<file path="config.mk">
export PLATFORM = ihp-sg13g2
export DESIGN_NAME = fetch_stage
export DESIGN_NICKNAME = d
export VERILOG_FILES = /design/src/rtl/fetch_stage.sv
export SDC_FILE = /design/constraint.sdc
export NUM_CORES = 1
export LEC_CHECK = 0
export BUFFER_PORTS_ARGS = -buffer_cell sg13g2_buf_2
export CAP_MARGIN = 20
export CORE_AREA = 20 20 211 214
export DETAILED_ROUTE_END_ITERATION = 10
export DIE_AREA = 0 0 231 234
export GPL_TIMING_DRIVEN = 0
export PLACE_DENSITY = 0.88
export REMOVE_ABC_BUFFERS = 1
export SLEW_MARGIN = 20
export SYNTH_ARGS = -nofsm -noshare
export SYNTH_HDL_FRONTEND = slang
export SYNTH_SLANG_ARGS = --single-unit
</file>
<file path="constraint.sdc">
create_clock -name clk -period 3.4 [get_ports clk]
set_clock_uncertainty 0.05 [all_clocks]
set_input_delay 0.68 -clock clk [delete_from_list [all_inputs] [get_ports clk]]
set_output_delay 0.68 -clock clk [all_outputs]
set_load 0.03 [all_outputs]
</file>
<file path="src/rtl/fetch_stage.sv">
// fetch_stage: instruction fetch stage and IF/ID pipeline register.
//
// Issues at most one instruction-memory request at a time and copes with
// variable response latency. It also handles decode stalls, through a
// one-entry skid buffer, and redirects that arrive while a request is still
// in flight. A redirect during a pending request drains that request so its
// stale data is never used.
//
// Ports
//   clk, reset          core clock, synchronous active-high reset
//   StallD, FlushD      hold / bubble the IF/ID register
//   PCSrcE, PCTargetE   branch/jump redirect from execute
//   imem_req/addr       instruction memory request
//   imem_rdata/valid    instruction memory response
//   InstrD, PCD,
//   PCPlus4D, ValidD    IF/ID register contents
//   op, funct3,
//   funct7b5            decode fields sliced from InstrD for the controller
module fetch_stage #(
    parameter logic [31:0] RESET_PC  = 32'h0000_0000,
    parameter logic [31:0] NOP_INSTR = 32'h0000_0013
) (
    input  logic        clk,
    input  logic        reset,
    input  logic        StallD,
    input  logic        FlushD,
    input  logic        PCSrcE,
    input  logic [31:0] PCTargetE,
    output logic        imem_req,
    output logic [31:0] imem_addr,
    input  logic [31:0] imem_rdata,
    input  logic        imem_valid,
    output logic [31:0] InstrD,
    output logic [31:0] PCD,
    output logic [31:0] PCPlus4D,
    output logic        ValidD,
    output logic [6:0]  op,
    output logic [2:0]  funct3,
    output logic        funct7b5
);

    typedef enum logic [1:0] {StFetch, StDrain, StHeld} state_e;

    state_e      state_q, state_d;
    logic [31:0] pcf_q, pcf_d;
    logic [31:0] req_addr_q, req_addr_d;
    logic        waiting_q, waiting_d;   // request issued, response not yet seen
    logic [31:0] buf_instr_q, buf_instr_d;
    logic [31:0] buf_pc_q, buf_pc_d;

    logic        resp;
    logic        load_new;
    logic [31:0] new_instr;
    logic [31:0] new_pc;

    // Reset gates the request so a late response to an abandoned fetch is ignored.
    assign imem_req  = (state_q != StHeld) && !reset;
    assign imem_addr = (state_q == StFetch && !waiting_q) ? pcf_q : req_addr_q;
    assign resp      = imem_req && imem_valid;

    always_comb begin
        state_d     = state_q;
        pcf_d       = pcf_q;
        req_addr_d  = req_addr_q;
        waiting_d   = waiting_q;
        buf_instr_d = buf_instr_q;
        buf_pc_d    = buf_pc_q;
        load_new    = 1'b0;
        new_instr   = imem_rdata;
        new_pc      = imem_addr;

        unique case (state_q)
            StFetch: begin
                if (resp) begin
                    waiting_d = 1'b0;
                    if (PCSrcE) begin
                        pcf_d = PCTargetE;
                    end else if (!StallD) begin
                        load_new = 1'b1;
                        pcf_d    = imem_addr + 32'd4;
                    end else begin
                        buf_instr_d = imem_rdata;
                        buf_pc_d    = imem_addr;
                        pcf_d       = imem_addr + 32'd4;
                        state_d     = StHeld;
                    end
                end else begin
                    // Capture the address so it stays stable until the response.
                    waiting_d  = 1'b1;
                    req_addr_d = imem_addr;
                    if (PCSrcE) begin
                        pcf_d   = PCTargetE;
                        state_d = StDrain;
                    end
                end
            end
            StDrain: begin
                if (PCSrcE) begin
                    pcf_d = PCTargetE;
                end
                if (resp) begin
                    waiting_d = 1'b0;
                    state_d   = StFetch;
                end
            end
            StHeld: begin
                if (PCSrcE) begin
                    pcf_d   = PCTargetE;
                    state_d = StFetch;
                end else if (!StallD) begin
                    load_new  = 1'b1;
                    new_instr = buf_instr_q;
                    new_pc    = buf_pc_q;
                    state_d   = StFetch;
                end
            end
            default: state_d = StFetch;
        endcase
    end

    always_ff @(posedge clk) begin
        if (reset) begin
            state_q    <= StFetch;
            pcf_q      <= RESET_PC;
            req_addr_q <= RESET_PC;
            waiting_q  <= 1'b0;
        end else begin
            state_q    <= state_d;
            pcf_q      <= pcf_d;
            req_addr_q <= req_addr_d;
            waiting_q  <= waiting_d;
        end
    end

    // Skid buffer contents are only read after being written in StFetch.
    always_ff @(posedge clk) begin
        buf_instr_q <= buf_instr_d;
        buf_pc_q    <= buf_pc_d;
    end

    always_ff @(posedge clk) begin
        if (reset || FlushD) begin
            InstrD   <= NOP_INSTR;
            PCD      <= 32'd0;
            PCPlus4D <= 32'd0;
            ValidD   <= 1'b0;
        end else if (StallD) begin
            InstrD   <= InstrD;
        end else if (load_new) begin
            InstrD   <= new_instr;
            PCD      <= new_pc;
            PCPlus4D <= new_pc + 32'd4;
            ValidD   <= 1'b1;
        end else begin
            ValidD   <= 1'b0;
        end
    end

    assign op       = InstrD[6:0];
    assign funct3   = InstrD[14:12];
    assign funct7b5 = InstrD[30];

endmodule
</file>
<file path="ihp-sg13g2_excerpts/config.mk">
# Excerpt of ihp-sg13g2/config.mk
# A value set with ?= is a default, which the design's own settings replace.
export DONT_USE_CELLS += \
sg13g2_lgcp_1 \
sg13g2_sighold \
sg13g2_slgcp_1 \
sg13g2_dfrbp_2
export IO_PLACER_V ?= Metal2
export IO_PLACER_H ?= Metal3
export MIN_ROUTING_LAYER    ?= Metal2
export MAX_ROUTING_LAYER    ?= Metal5
</file>
<file path="ihp-sg13g2_excerpts/tech.lef">
# Excerpt of ihp-sg13g2/lef/sg13g2_tech.lef
LAYER Metal1
  TYPE ROUTING ;
  DIRECTION HORIZONTAL ;
  PITCH 0.42 ;
  WIDTH 0.16 ;
END Metal1
LAYER Metal2
  TYPE ROUTING ;
  DIRECTION VERTICAL ;
  PITCH 0.48 ;
  WIDTH 0.20 ;
END Metal2
LAYER Metal3
  TYPE ROUTING ;
  DIRECTION HORIZONTAL ;
  PITCH 0.42 ;
  WIDTH 0.20 ;
END Metal3
LAYER Metal4
  TYPE ROUTING ;
  DIRECTION VERTICAL ;
  PITCH 0.48 ;
  WIDTH 0.20 ;
END Metal4
LAYER Metal5
  TYPE ROUTING ;
  DIRECTION HORIZONTAL ;
  PITCH 0.42 ;
  WIDTH 0.20 ;
END Metal5
# Excerpt of ihp-sg13g2/lef/sg13g2_stdcell.lef
SITE CoreSite
  CLASS CORE ;
  SIZE 0.48 BY 3.78 ;
END CoreSite
</file>
<file path="ihp-sg13g2_excerpts/setRC.tcl">
# Excerpt of ihp-sg13g2/setRC.tcl
# Resistance in kohm and capacitance in pF, per um of wire. Final timing uses extracted values instead.
set_layer_rc -layer Metal2 -resistance 2.53519E-03 -capacitance 1.69121E-04
set_layer_rc -layer Metal3 -resistance 1.54329E-03 -capacitance 1.82832E-04
set_layer_rc -layer Metal4 -resistance 6.31424E-04 -capacitance 1.66454E-04
set_layer_rc -layer Metal5 -resistance 6.84051E-04 -capacitance 8.57431E-05
set_wire_rc -signal -resistance 2.07259E-03 -capacitance 1.73072E-04
set_wire_rc -clock -resistance 2.48603E-03 -capacitance 1.44812E-04
</file>
<file path="ihp-sg13g2_excerpts/cells.lib">
/* An excerpt, not the whole library; the values are those that the flow read. Cells: for some kinds
   of gate, the type with the most total area after synthesis (run 1). It also covers part of the
   worst setup path after layout (run 1). Delay tables are given for some arcs of that path, cut to
   the rows and columns near its slews and loads. Where several tables fit an arc's edges, the
   slowest sets its delay; tables that set no delay on this path are left out. Everything else is
   left out. */
/* ihp-sg13g2/lib/sg13g2_stdcell_typ_1p20V_25C.lib */
library (sg13g2_stdcell_typ_1p20V_25C) {
  delay_model : table_lookup;
  capacitive_load_unit (1,pf);
  leakage_power_unit : "1pW";
  time_unit : "1ns";
  voltage_unit : "1V";
  nom_temperature : 25;
  nom_voltage : 1.2;
  operating_conditions (sg13g2_stdcell_typ_1p20V_25C) {
    process : 1;
    temperature : 25;
    voltage : 1.2;
  }
  lu_table_template (TIMING_DELAY_7x7ds1) {
    variable_1 : input_net_transition;
    variable_2 : total_output_net_capacitance;
  }
  cell (sg13g2_buf_1) {
    area : 7.2576;
    pin (X) {
      direction : "output";
      function : "A";
      timing () {
        related_pin : "A";
        timing_sense : positive_unate;
        timing_type : combinational;
        cell_rise (TIMING_DELAY_7x7ds1) {
          index_1 ("0.0186, 0.0966, 0.174, 0.3294");
          index_2 ("0.0234, 0.039, 0.0648, 0.108");
          values ( \
            "0.115315, 0.158891, 0.230819, 0.350969", \
            "0.149228, 0.192875, 0.26469, 0.385024", \
            "0.170779, 0.214343, 0.286279, 0.406452", \
            "0.202704, 0.246186, 0.317797, 0.437829" \
          );
        }
      }
    }
    pin (A) {
      direction : "input";
      capacitance : 0.00226339;
    }
  }
  cell (sg13g2_dfrbpq_1) {
    area : 48.9888;
    cell_leakage_power : 510.516;
    pin (Q) {
      direction : "output";
      function : "IQ";
    }
    pin (CLK) {
      direction : "input";
      capacitance : 0.00276968;
    }
    pin (D) {
      direction : "input";
      capacitance : 0.00141962;
    }
    pin (RESET_B) {
      direction : "input";
      capacitance : 0.00508666;
    }
    ff (IQ,IQN) {
      clear : "RESET_B'";
      clocked_on : "CLK";
      next_state : "D";
    }
  }
  cell (sg13g2_mux2_1) {
    area : 18.144;
    cell_leakage_power : 246.339;
    pin (X) {
      direction : "output";
      function : "(!S*A0)+(S*A1)";
      timing () {
        related_pin : "S";
        timing_sense : negative_unate;
        timing_type : combinational;
        when : "(A0 * !A1)";
        cell_fall (TIMING_DELAY_7x7ds1) {
          index_1 ("0.174, 0.3294");
          index_2 ("0.001, 0.0234");
          values ( \
            "0.193266, 0.259153", \
            "0.223782, 0.289763" \
          );
        }
      }
    }
    pin (A0) {
      direction : "input";
      capacitance : 0.00278055;
    }
    pin (A1) {
      direction : "input";
      capacitance : 0.00288461;
    }
    pin (S) {
      direction : "input";
      capacitance : 0.00505031;
    }
  }
  cell (sg13g2_nand2_1) {
    area : 7.2576;
    cell_leakage_power : 81.2456;
    pin (Y) {
      direction : "output";
      function : "!(A*B)";
    }
    pin (A) {
      direction : "input";
      capacitance : 0.00288593;
    }
    pin (B) {
      direction : "input";
      capacitance : 0.00297812;
    }
  }
  cell (sg13g2_nand2_2) {
    area : 10.8864;
    pin (Y) {
      direction : "output";
      function : "!(A*B)";
      timing () {
        related_pin : "A";
        timing_sense : negative_unate;
        timing_type : combinational;
        cell_rise (TIMING_DELAY_7x7ds1) {
          index_1 ("0.0966, 0.174, 0.3294");
          index_2 ("0.001, 0.0468");
          values ( \
            "0.0389719, 0.129352", \
            "0.0479238, 0.162963", \
            "0.0586559, 0.215349" \
          );
        }
      }
    }
    pin (A) {
      direction : "input";
      capacitance : 0.00559162;
    }
    pin (B) {
      direction : "input";
      capacitance : 0.00571313;
    }
  }
  cell (sg13g2_nand4_1) {
    area : 10.8864;
    pin (Y) {
      direction : "output";
      function : "!(A*B*C*D)";
      timing () {
        related_pin : "B";
        timing_sense : negative_unate;
        timing_type : combinational;
        cell_rise (TIMING_DELAY_7x7ds1) {
          index_1 ("0.0186, 0.0966");
          index_2 ("0.001, 0.0234, 0.039");
          values ( \
            "0.0312434, 0.0946567, 0.137975", \
            "0.059887, 0.138172, 0.182566" \
          );
        }
        cell_fall (TIMING_DELAY_7x7ds1) {
          index_1 ("0.174, 0.3294, 0.6408");
          index_2 ("0.001, 0.0234");
          values ( \
            "0.115536, 0.311595", \
            "0.142168, 0.366828", \
            "0.179651, 0.458491" \
          );
        }
      }
    }
    pin (A) {
      direction : "input";
      capacitance : 0.00287103;
    }
    pin (B) {
      direction : "input";
      capacitance : 0.00301034;
    }
    pin (C) {
      direction : "input";
      capacitance : 0.00302907;
    }
    pin (D) {
      direction : "input";
      capacitance : 0.00299934;
    }
  }
  cell (sg13g2_nor2_1) {
    area : 7.2576;
    cell_leakage_power : 82.9235;
    pin (Y) {
      direction : "output";
      function : "!(A+B)";
    }
    pin (A) {
      direction : "input";
      capacitance : 0.00304068;
    }
    pin (B) {
      direction : "input";
      capacitance : 0.00291906;
    }
  }
  cell (sg13g2_nor2_2) {
    area : 10.8864;
    pin (Y) {
      direction : "output";
      function : "!(A+B)";
      timing () {
        related_pin : "B";
        timing_sense : negative_unate;
        timing_type : combinational;
        cell_rise (TIMING_DELAY_7x7ds1) {
          index_1 ("0.0186, 0.0966");
          index_2 ("0.039, 0.0648");
          values ( \
            "0.144975, 0.219761", \
            "0.179925, 0.255235" \
          );
        }
      }
    }
    pin (A) {
      direction : "input";
      capacitance : 0.00580332;
    }
    pin (B) {
      direction : "input";
      capacitance : 0.00560432;
    }
  }
  cell (sg13g2_or4_1) {
    area : 14.5152;
    pin (X) {
      direction : "output";
      function : "(A+B+C+D)";
      timing () {
        related_pin : "A";
        timing_sense : positive_unate;
        timing_type : combinational;
        cell_fall (TIMING_DELAY_7x7ds1) {
          index_1 ("0.0966, 0.174");
          index_2 ("0.001, 0.0234");
          values ( \
            "0.21251, 0.299456", \
            "0.231399, 0.318971" \
          );
        }
      }
    }
    pin (A) {
      direction : "input";
      capacitance : 0.00258785;
    }
    pin (B) {
      direction : "input";
      capacitance : 0.00249715;
    }
    pin (C) {
      direction : "input";
      capacitance : 0.00246439;
    }
    pin (D) {
      direction : "input";
      capacitance : 0.00238229;
    }
  }
}
</file>
# ---- Cells and area after synthesis (run 1), for the excerpt's cell types
# cell n area_um2
set synth_cell_usage {}
lappend synth_cell_usage {dfrbpq_1 226 11071.5}
lappend synth_cell_usage {mux2_1 160 2903.0}
lappend synth_cell_usage {nor2_1 161 1168.5}
lappend synth_cell_usage {nand2_1 129 936.2}
lappend synth_cell_usage {buf_1 112 812.9}
lappend synth_cell_usage {nand4_1 28 304.8}
lappend synth_cell_usage {or4_1 3 43.5}
lappend synth_cell_usage {nor2_2 2 21.8}
lappend synth_cell_usage {nand2_2 1 10.9}
lappend synth_cell_usage {{types not in the excerpt (25)} 498 4932.7}
lappend synth_cell_usage {{all cells} 1320 22205.8}

# ---- Worst setup path after layout (run 1), arc by arc
# Extracted parasitics: loads include the wires, and delays are computed at the effective capacitance, not at the whole load.
dict set report layout_launch {
  path_type {input to register}
  port_arrival_ns 0.6800
}
# cell pins edges input_wire_delay_ns input_transition_ns output_load_pF arc_delay_ns out_arrival_ns
set layout_arcs {}
lappend layout_arcs {buf_2 A->X rise->rise 0.0000 0.0001 0.0029 0.0502 0.7302}
lappend layout_arcs {buf_1 A->X rise->rise 0.0000 0.0176 0.0509 0.1911 0.9213}
lappend layout_arcs {buf_1 A->X rise->rise 0.0009 0.2118 0.0427 0.2317 1.1539}
lappend layout_arcs {nor2_2 B->Y rise->fall 0.0008 0.1795 0.0384 0.1416 1.2963}
lappend layout_arcs {nand2_2 A->Y fall->rise 0.0005 0.0990 0.0165 0.0700 1.3668}
lappend layout_arcs {buf_1 A->X rise->rise 0.0004 0.0557 0.0405 0.1790 1.5461}
lappend layout_arcs {buf_1 A->X rise->rise 0.0002 0.1702 0.0421 0.2213 1.7676}
lappend layout_arcs {buf_1 A->X rise->rise 0.0012 0.1769 0.0470 0.2371 2.0059}
lappend layout_arcs {mux2_1 S->X rise->fall 0.0005 0.1967 0.0118 0.2292 2.2357}
lappend layout_arcs {nor2_2 B->Y fall->rise 0.0002 0.0597 0.0452 0.1803 2.4162}
lappend layout_arcs {nand4_1 B->Y rise->fall 0.0018 0.1991 0.0124 0.2219 2.6399}
lappend layout_arcs {buf_1 A->X fall->fall 0.0003 0.1805 0.0382 0.1971 2.8373}
lappend layout_arcs {buf_1 A->X fall->fall 0.0014 0.1246 0.0384 0.1830 3.0217}
lappend layout_arcs {or4_1 A->X fall->fall 0.0009 0.1244 0.0073 0.2438 3.2664}
lappend layout_arcs {nand4_1 B->Y fall->rise 0.0001 0.0541 0.0045 0.0552 3.3216}
dict set report layout_capture {
  arrival_ns 3.3217
  required_time_ns 3.5116
  setup_slack_ns 0.1900
}

==> results of run 1 <==
## sequential cells by signal (all words and copies together) (netlist names)
signal and count:
state_q 2, waiting_q 1, InstrD 32, PCPlus4D 30, ValidD 1, pcf_q 32, req_addr_q 32, buf_pc_q 32
buf_instr_q 32, PCD 32
## metrics by stage
stage	setup slack [ns]	total power, mW	instance area (sq um)	hold slack, ns
2_1_floorplan	-1.212	4.474	22660	0.2141
3_5_place_dp	-0.1969	4.714	25520	0.2304
6_report	0.1900	7.118	27280	0.2355
4_1_cts	0.09846	7.117	27230	0.2376
5_1_grt	0.001223	7.306	27280	0.2538
3_3_place_gp	-3.825	4.683	24560	0.2244
## logic make-up after synthesis
family / Yosys count / synth area share (%)
mux: 160 / 13.07
buf+inv: 171 / 6.038
xor+xnor: 31 / 2.026
flops: 226 / 49.86
other cells: 1 / 0.03268
compound gates: 183 / 8.209
simple gates: 548 / 20.76
## cell usage in the layout (no fill, tap or decap), types with 3 or more instances in the layout
cell,instances
xnor2_1,18
nand3_1,62
nor4_1,5
a21oi_1,67
and4_1,4
nor3_1,81
nand2_1,129
tiehi,226
a221oi_1,21
buf_16,33
o21ai_1,73
or3_1,4
a22oi_1,17
buf_8,9
nand3b_1,3
nand2b_1,12
dfrbpq_1,226
or4_1,3
xor2_1,13
buf_2,212
nor2_1,161
nor2b_1,15
and3_1,8
inv_1,29
buf_1,134
or2_1,11
a21o_1,5
and2_1,18
mux2_1,160
nand4_1,28
## how the worst min path moves through the flow
stage,start,cells past startpoint,slack (ns),to
after global placement,buf_pc_q[30]$_DFFE_PP_,2,0.22,buf_pc_q[30]$_DFFE_PP_
after detailed placement,PCPlus4D[10]$_SDFFE_PP0P_,2,0.23,PCPlus4D[10]$_SDFFE_PP0P_
after CTS,PCPlus4D[10]$_SDFFE_PP0P_,2,0.24,PCPlus4D[10]$_SDFFE_PP0P_
after global routing,buf_pc_q[30]$_DFFE_PP_,2,0.25,buf_pc_q[30]$_DFFE_PP_
final,PCPlus4D[10]$_SDFFE_PP0P_,2,0.24,PCPlus4D[10]$_SDFFE_PP0P_
after floorplan,buf_pc_q[0]$_DFFE_PP_,2,0.21,buf_pc_q[0]$_DFFE_PP_
## power by group through the flow
stage / combinational (mW) / clock [mW] / sequential (mW)
CTS: 0.683 / 2.42 / 4.01
floorplan: 0.452 / 0 / 4.02
finish: 0.694 / 2.41 / 4.01
detailed placement: 0.674 / 0 / 4.04
global route: 0.758 / 2.52 / 4.03
global placement: 0.656 / 0 / 4.03
## cell type report
class / instances / area [sq um] / share of cell area, %
Sequential cell: 226 / 11070 / 40.59
Inverter: 29 / 157.9 / 0.5787
Tie cell: 226 / 1640 / 6.013
Multi-Input combinational cell: 922 / 9787 / 35.88
Clock buffer: 42 / 1709 / 6.266
Timing Repair Buffer: 347 / 2910 / 10.67
## layer usage
layer,up-vias,GRT usage [%],part of all wire [%]
Metal3,499,19.89,44
Metal1,5423,-,-
Metal4,6,0.7163,6.1
Metal2,4993,31.44,50
Metal5,-,0,0.090
## worst max-delay path: stages
cell and delay [ns]:
buf_2 0.05, buf_1 0.19, buf_1 0.23, nor2_2 0.14, nand2_2 0.07, buf_1 0.18
buf_1 0.22, buf_1 0.24, mux2_1 0.23, nor2_2 0.18, nand4_1 0.22, buf_1 0.20
buf_1 0.18, or4_1 0.24, nand4_1 0.06
==> results.md, run 1 <==
* Detailed-route via count at 10920
* WL per Instance at 29.30 um
* Drt drc at 0
* Yosys cell types at 34
* Final WL at 52510 um
* Share of cells above drive strength 1 at 14.45%
* Crit path to: PCPlus4D[29]$_SDFFE_PP0P_
* Antenna diodes at 0
* Hpwl dp at 41210 um
* Area of the die at 0.05405 sq mm
* Logic pwr share at 9.8%
* Number of hold violations in the final report at 0
* Synth cell count leaders: dfrbpq_1 (226), nor2_1 (161), mux2_1 (160), nand2_1 (129), buf_1 (112)
* Critical Path Fanout Max at 8
* Core Region at 0.03602 sq mm
* Maximum vdd ir drop at 4963 uV
* Sw Share at 18.51%
* Critical path arrival at 3.32 ns
* Status: finished clean
* Max Cap Violations at 0
* Peak Freq at 311.5 MHz
* Cts bufs inserted at 38
* Switch Pwr at 1.318 mW
* Starting Density at 61.66%
* Internal at 5.799 mW
* Maximum buffer depth of the clock tree at 3
* RSZ-0062 raised after global routing: no
* Synth area leader: dfrbpq_1
* Initial DRT Pass Iterations at 7
* Global-route wire length before repair at 80010 um
* Critical path launch point type: input pin
* Final setup vio count at 0
* H-tree depth at 3
* Reg2reg end: pcf_q[29]$_SDFFE_PP0P_
* Most frequent cell after synthesis: dfrbpq_1
* Metal4 Wirelength at 3197 um
* Clock latency reported for the late side of the worst-skew pair at 0.29 ns
* Final Util at 75.73%
* Largest net degree at the start of global routing at 9
* Crit Reg-Reg Startpoint: state_q[1]$_SDFFE_PP0P_
* Fin Setup TNS at 0 ns
* Filler cells at 1524
* CTS Hold Buffers Added at 0
* TAP cells at 0
* Global placement routability congestion at 0.5717
* Worst Setup SP: PCSrcE
* Worst hold path class: flop to flop
* Vias in the first global route at 10970
* Yosys reg bits at 226
* # nets final at 1860
* Leading post-synthesis cells by cell area: dfrbpq_1 (50%), mux2_1 (13%), nor2_1 (5.3%)
* Sequential share of power at 56.4%
* Max_slew headroom at 79.70%
* Die span in x at 231 um
* Synth Cell Area at 0.02221 sq mm
* WL Metal3 at 23130 um
* CTS tree: built
* CP Capture Type: flop
* CTS clk-pin slew, worst paths at 0.02 ns
* Placed cell count at 1745
* Class of the most critical setup path: input pin to flop
* Mean Syn Cell Area at 16.82 sq um
* Initial antenna violation count at 0
* CTS Sinks at 226
* Primary FF master, synth: dfrbpq_1
* Drt via density at 6.094
* Worst-Margin Slew at 0.5090 ns
* Leakage power at 732.4 nW
* Register area share after synthesis at 49.86%
* Reg2Reg Depth at 16
* Clk pwr share at 33.8%
* Metal2 WL at 26130 um
* Post-CTS resize count at 0
* Gr usage total at 12.66%
* Ports at 211
* Mapped Cells at 1320
* Max-fanout violation count at 0
* Port bufs at 210
* Synth-to-Final Area Change at 22.83%
* PwrDens at 260.9 mW/mm^2
* Final Critical Period at 3.210 ns
* Synth top area share at 49.86%
* CTS root buf: buf_8
* Starting DRT DRC Count at 916
* Synth warnings at 1
* Post-route ant nets at 0
* Height of the die at 234 um
* Slew Viols, Final at 0
* Reg2reg setup slack at 0.42 ns
* Fin cells at 1792
* Core Rows at 50
* Setup bufs post-CTS at 0
* Total grt overflow at 0
* Final period util at 94.41%
* Worst path required time at 3.51 ns
No activity file was read; power rests on OpenSTA's default activity.
==> run 2, diff against run 1 <==
--- a/config.mk
+++ b/config.mk
@@ -7,11 +7,11 @@
 export LEC_CHECK = 0
 export BUFFER_PORTS_ARGS = -buffer_cell sg13g2_buf_2
 export CAP_MARGIN = 20
-export CORE_AREA = 20 20 211 214
+export CORE_AREA = 20 20 175 293
 export DETAILED_ROUTE_END_ITERATION = 10
-export DIE_AREA = 0 0 231 234
+export DIE_AREA = 0 0 195 313
 export GPL_TIMING_DRIVEN = 0
-export PLACE_DENSITY = 0.88
+export PLACE_DENSITY = 0.78
 export REMOVE_ABC_BUFFERS = 1
 export SLEW_MARGIN = 20
 export SYNTH_ARGS = -nofsm -noshare
==> run 2 against run 1 <==
Critical path depth grew 1. Sequential share of layout area is essentially flat. Sequential power is essentially flat. Register-to-register slack is essentially flat. Sequential cell count is the same. Global-route usage shrank 1.4 points. Via count shrank 1.4%. Final cell count grew 0.22%. Non-clock buffer count grew 4. Utilization shrank 9.9 points. Design area grew 0.11%. Largest power group unchanged.
==> results.md, run 2 (synthesis results as in run 1) <==
* Metal2 usage at 29.32% (was 31.44%)
* Ports at 211 (unchanged)
* Number of hold violations in the final report at 0 (unchanged)
* CP peak stage delay at 0.23 ns (was 0.24 ns)
* Core Rows at 71 (was 50)
* Maximum vdd ir drop at 4067 uV (was 4963 uV)
* Global placement routability congestion at 0.5502 (was 0.5717)
* PwrDens at 261.0 mW/mm^2 (was 260.9 mW/mm^2)
* Final period util at 92.71% (was 94.41%)
* Slew Viols, Final at 0 (unchanged)
* Detailed-route via count at 10770 (was 10920)
* Final Hold Slack at 0.2392 ns (was 0.2355 ns)
* Final Util at 65.83% (was 75.73%)
* Grt Metal3 use at 17.03% (was 19.89%)
* Hpwl dp at 41310 um (was 41210 um)
* Global route hottest layer: Metal2 (unchanged)
* Sequential share of power at 56.3% (was 56.4%)
* Critical path launch point type: input pin (unchanged)
* Crit path cell chain: buf_2, buf_1, buf_1, buf_1, nor2b_1, nand3_1, buf_1, a21oi_1, buf_2, buf_1, buf_1, nand2_1, buf_1, nor3_1, nand3_1, nand4_1 (was buf_2, buf_1, buf_1, nor2_2, nand2_2, buf_1, buf_1, buf_1, mux2_1, nor2_2, nand4_1, buf_1, buf_1, or4_1, nand4_1)
* CTS Hold Buffers Added at 0 (unchanged)
* Drt drc at 0 (unchanged)
* Most frequent cells in the layout: dfrbpq_1 (226), tiehi (226), buf_2 (211), nor2_1 (160), mux2_1 (160) (was dfrbpq_1 (226), tiehi (226), buf_2 (212), nor2_1 (161), mux2_1 (160))
* Fin Setup TNS at 0 ns (unchanged)
* Fin cells at 1796 (was 1792)
* Share of cells above drive strength 1 at 14.42% (was 14.45%)
* Sw Share at 18.62% (was 18.51%)
* Starting DRT DRC Count at 649 (was 916)
* Total grt overflow at 0 (unchanged)
* Drt via density at 5.997 (was 6.094)
* Reg2Reg Depth at 14 (was 16)
* Area of the die at 0.06104 sq mm (was 0.05405 sq mm)
* Worst path required time at 3.52 ns (was 3.51 ns)
* H-tree depth at 3 (unchanged)
* Vias in the first global route at 10730 (was 10970)
* Cts bufs inserted at 38 (unchanged)
* Logic pwr share at 9.7% (was 9.8%)
* Final WL at 52470 um (was 52510 um)
* Synth-to-Final Area Change at 22.97% (was 22.83%)
* Worst Hold End: PCPlus4D[10]$_SDFFE_PP0P_ (unchanged)
* Reg2reg setup slack at 0.43 ns (was 0.42 ns)
* Clk pwr share at 34.0% (was 33.8%)
* # nets final at 1864 (was 1860)
* CP Capture Type: flop (unchanged)
* HP Start: PCPlus4D[10]$_SDFFE_PP0P_ (unchanged)
* Port bufs at 210 (unchanged)
* Critical Path Slowest Stage Cell: buf_1 (unchanged)
* Status: finished clean (unchanged)
* CTS root buf: buf_8 (unchanged)
* RSZ-0062 raised after global routing: no (unchanged)
* Fin area at 0.02731 sq mm (was 0.02728 sq mm)
* Final Critical Period at 3.152 ns (was 3.210 ns)
* TAP cells at 0 (unchanged)
* Critical Path Fanout Max at 8 (unchanged)
* Worst hold path class: flop to flop (unchanged)
* Max Cap Violations at 0 (unchanged)
* Global-route Metal4 utilization at 0.3344% (was 0.7163%)
* Maximum buffer depth of the clock tree at 3 (unchanged)
* Critical path arrival at 3.27 ns (was 3.32 ns)
* Class of the most critical setup path: input pin to flop (unchanged)
* Post-route ant nets at 0 (unchanged)
* Placed Area at 0.02556 sq mm (was 0.02552 sq mm)
* Max-fanout violation count at 0 (unchanged)
* Largest net degree at the start of global routing at 9 (unchanged)
* Reg2reg end: pcf_q[30]$_SDFFE_PP0P_ (was pcf_q[29]$_SDFFE_PP0P_)
* Peak Freq at 317.2 MHz (was 311.5 MHz)
* CTS clk-pin slew, worst paths at 0.03 ns (was 0.02 ns)
* Switch Pwr at 1.327 mW (was 1.318 mW)
* Worst-Margin Slew at 0.5180 ns (was 0.5090 ns)
* WL per Instance at 29.21 um (was 29.30 um)
* CTS Sinks at 226 (unchanged)
* Max_slew headroom at 79.34% (was 79.70%)
* Core Region at 0.04148 sq mm (was 0.03602 sq mm)
* Initial DRT Pass Iterations at 4 (was 7)
* Die span in x at 195 um (was 231 um)
* Placed cell count at 1751 (was 1745)
* Crit-path most repeated cell: buf_1 (unchanged)
* Antenna diodes at 0 (unchanged)
* Internal at 5.799 mW (about the same)
* Clock latency reported for the late side of the worst-skew pair at 0.30 ns (was 0.29 ns)
* Initial antenna violation count at 1 (was 0)
* Global-route wire length before repair at 79310 um (was 80010 um)
* Hold Path Cell Cnt at 2 (unchanged)
* Starting Density at 53.53% (was 61.66%)
* Height of the die at 313 um (was 234 um)
* Gr usage total at 11.31% (was 12.66%)
* Crit Reg-Reg Startpoint: state_q[0]$_SDFFE_PP0P_ (was state_q[1]$_SDFFE_PP0P_)
* Final setup vio count at 0 (unchanged)
* CTS tree: built (unchanged)
* Leakage power at 1057 nW (was 732.4 nW)
-- run 2: timing repair --
item,in CTS,in global routing
pin swaps,0,1
resized for setup,0,2
endpoints found under the setup margin,5,7
setup buffers,1,2
-- run 2: how the worst max path moves through the flow --
stage,endpoint,cells past startpoint,from,slack [ns]
after floorplan,PCPlus4D[29]$_SDFFE_PP0P_,6,PCSrcE,-1.21
after global placement,PCPlus4D[27]$_SDFFE_PP0P_,8,PCSrcE,-4.41
after detailed placement,PCPlus4D[27]$_SDFFE_PP0P_,16,reset,-0.45
after CTS,PCPlus4D[29]$_SDFFE_PP0P_,16,reset,0.21
after global routing,PCPlus4D[31]$_SDFFE_PP0P_,16,reset,0.03
final,PCPlus4D[27]$_SDFFE_PP0P_,16,reset,0.25
-- run 2: cell type report --
cell class                 instances  area (sq um)
multi-input combinational        922          9790
clock buffer                      42          1709
inverter                          29         157.9
fill                            2016         14170
tie                              226          1640
sequential                       226         11070
timing repair buffer             351          2938
-- run 2: per-stage QoR --
stage | total power [mW] | setup slack [ns]
6_report | 7.127 | 0.2478
4_1_cts | 7.134 | 0.2132
2_1_floorplan | 4.474 | -1.212
3_3_place_gp | 4.695 | -4.407
5_1_grt | 7.323 | 0.02682
3_5_place_dp | 4.719 | -0.4550
-- run 2: power groups by stage --
| stage | Sequential, mW | Combinational, mW | Clock [mW] |
|---|---|---|---|
| 3_5_place_dp | 4.04 | 0.678 | 0 |
| 6_report | 4.01 | 0.689 | 2.42 |
| 2_1_floorplan | 4.02 | 0.452 | 0 |
| 5_1_grt | 4.03 | 0.754 | 2.54 |
| 4_1_cts | 4.01 | 0.686 | 2.44 |
| 3_3_place_gp | 4.03 | 0.667 | 0 |
-- run 2: layer usage --
layer / part of all wire (%) / up-vias / wire length [um]
Metal1: - / 5439 / -
Metal2: 52 / 4967 / 27040
Metal3: 43 / 360 / 22660
Metal4: 5.2 / 4 / 2747
Metal5: 0.036 / - / 19
-- run 2: critical path: cells and delay by family --
| kind | cells | cell delay, ns |
|---|---|---|
| AO/OA/AOI/OAI | 1 | 0.12 |
| buffers and inverters | 9 | 1.60 |
| AND/OR/NAND/NOR | 6 | 0.86 |
==> run 3, diff against run 2 <==
--- a/config.mk
+++ b/config.mk
@@ -12,8 +12,6 @@
 export DIE_AREA = 0 0 195 313
 export GPL_TIMING_DRIVEN = 0
 export PLACE_DENSITY = 0.78
-export REMOVE_ABC_BUFFERS = 1
-export SLEW_MARGIN = 20
 export SYNTH_ARGS = -nofsm -noshare
 export SYNTH_HDL_FRONTEND = slang
 export SYNTH_SLANG_ARGS = --single-unit
==> run 3 against run 2 <==
Largest power group unchanged. Sequential power about the same. Global-route usage increased by 0.64 points. Final cell count increased by 4.5%. Sequential share of layout area decreased by 1.1 points. First-iteration DRC count increased by 9.6%. Total power increased by 0.57%.
==> results.md, run 3 (synthesis results as in run 1) <==
* Placed cell count at 1834 (was 1751)
* Drt drc at 0 (unchanged)
* Initial DRT Pass Iterations at 4 (unchanged)
* Fin cells at 1877 (was 1796)
* CP Capture Type: primary output (was flop)
* Antenna diodes at 0 (unchanged)
* CTS Sinks at 226 (unchanged)
* Gr usage total at 11.95% (was 11.31%)
* Detailed-route via count at 11190 (was 10770)
* Port bufs at 207 (was 210)
* Fin area at 0.02804 sq mm (was 0.02731 sq mm)
* Starting Density at 53.53% (unchanged)
* Total grt overflow at 0 (unchanged)
* Filler cells at 2002 (was 2016)
* CTS tree: built (unchanged)
* Core Rows at 71 (unchanged)
* Largest net degree at the start of global routing at 11 (was 9)
* Critical Path Fanout Max at 8 (unchanged)
* Max-fanout violation count at 0 (unchanged)
* Max Cap Violations at 0 (unchanged)
* Maximum vdd ir drop at 3526 uV (was 4067 uV)
* Post-route ant nets at 0 (unchanged)
* Number of hold violations in the final report at 0 (unchanged)
* Worst hold path class: flop to flop (unchanged)
* Slew Viols, Final at 0 (unchanged)
* Core Region at 0.04148 sq mm (unchanged)
* Worst-Margin Slew at 0.6509 ns (was 0.5180 ns)
* Vias in the first global route at 11100 (was 10730)
* Commonest non-fill, non-tap cell in the layout: buf_2
* Final Critical Period at 3.240 ns (was 3.152 ns)
* CTS clk-pin slew, worst paths at 0.03 ns (about the same)
* Synth-to-Final Area Change at 26.25% (was 22.97%)
* Final WL at 55510 um (was 52470 um)
* Maximum buffer depth of the clock tree at 3 (unchanged)
* Most frequent cells in the layout: buf_2 (232), dfrbpq_1 (226), tiehi (226), buf_1 (191), nor2_1 (161) (was dfrbpq_1 (226), tiehi (226), buf_2 (211), nor2_1 (160), mux2_1 (160))
* Placed Area at 0.02631 sq mm (was 0.02556 sq mm)
* Status: finished clean (unchanged)
* Drt via density at 5.961 (was 5.997)
* Die span in x at 195 um (unchanged)
* Final period util at 95.29% (was 92.71%)
* Area of the die at 0.06104 sq mm (unchanged)
* Share of cells above drive strength 1 at 15.29% (was 14.42%)
* Fin Setup TNS at 0 ns (unchanged)
* Critical path arrival at 2.51 ns (was 3.27 ns)
* Worst path required time at 2.67 ns (was 3.52 ns)
* Global placement routability congestion at 0.5718 (was 0.5502)
* Class of the most critical setup path: flop to primary output (was input pin to flop)
* Hpwl dp at 45860 um (was 41310 um)
* Critical path launch point type: flop (was input pin)
* Ports at 211 (unchanged)
* Clock latency reported for the late side of the worst-skew pair at 0.29 ns (was 0.30 ns)
* Final Power at 7.168 mW (was 7.127 mW)
* Height of the die at 313 um (unchanged)
* Setup bufs post-CTS at 0 (was 1)
* Final Hold Slack at 0.2374 ns (was 0.2392 ns)
* PwrDens at 255.7 mW/mm^2 (was 261.0 mW/mm^2)
* Initial antenna violation count at 0 (was 1)
* WL per Instance at 29.57 um (was 29.21 um)
* RSZ-0062 raised after global routing: no (unchanged)
* H-tree depth at 3 (unchanged)
* Max_slew headroom at 74.04% (was 79.34%)
* TAP cells at 0 (unchanged)
* Global-route wire length before repair at 82500 um (was 79310 um)
* # nets final at 1945 (was 1864)
* Starting DRT DRC Count at 711 (was 649)
* Peak Freq at 308.6 MHz (was 317.2 MHz)
* Final setup vio count at 0 (unchanged)
* Leakage power at 1019 nW (was 1057 nW)
* CTS root buf: buf_8 (unchanged)
* Cts bufs inserted at 38 (unchanged)
[run 3: cell types whose count changed in the layout (fill, tap and decap cells not counted), sizes merged]
cell	before	now
buf	393	474
[run 3: worst paths after layout]
path	from	endpoint	slack [ns]	depth (start not counted)
hold / removal	buf_pc_q[0]$_DFFE_PP_	buf_pc_q[0]$_DFFE_PP_	0.24	2
hold reg to reg	buf_pc_q[0]$_DFFE_PP_	buf_pc_q[0]$_DFFE_PP_	0.24	2
setup / recovery	state_q[1]$_SDFFE_PP0P_	imem_addr[19]	0.16	13
setup reg to reg	state_q[1]$_SDFFE_PP0P_	pcf_q[11]$_SDFFE_PP0P_	0.70	16
[run 3: routing by layer]
metal / routed length [um] / vias up / track usage (%)
Metal3: 22010 / 482 / 16.54
Metal1: - / 5601 / -
Metal4: 5083 / 0 / 1.672
Metal2: 28420 / 5105 / 31.55
Metal5: 0 / - / 0
[run 3: through the flow]
stage	utilization [%]	worst slack, ns
after floorplan	-	1.229
after global placement	62.00	0.8022
after detailed placement	63.43	-0.03488
after CTS	67.57	0.03955
after global routing	67.59	0.04976
final	67.59	0.1600
[run 3: cell type report]
type / instances / area (sq um) / area share, %
flip-flops and latches: 226 / 11070 / 39.49
multi-input cells: 922 / 9787 / 34.91
clock buffers: 42 / 1709 / 6.096
repair buffers: 290 / 2488 / 8.873
plain buffers: 142 / 1183 / 4.220
tie cells: 226 / 1640 / 5.850
inverters: 29 / 157.9 / 0.5630
[run 3: timing repair]
item / in CTS / in global routing
hold buffers: 0 / 0
gates resized for setup: 3 / 1
gates cloned: 0 / 0
setup endpoints to repair: 3 / 3
[run 3: power by group]
part,total [mW],switching (mW),internal (mW)
clock network,2.42,0.814,1.60
logic,0.738,0.425,0.313
registers,4.01,0.0997,3.91
[run 3: critical path: stages, from the launching register on]
cell      delay [ns]
dfrbpq_1        0.18
buf_8           0.09
nor3_2          0.20
buf_8           0.14
buf_2           0.19
buf_16          0.13
buf_2           0.16
buf_4           0.15
buf_2           0.19
buf_2           0.15
buf_2           0.17
mux2_1          0.19
buf_1           0.14
buf_2           0.15
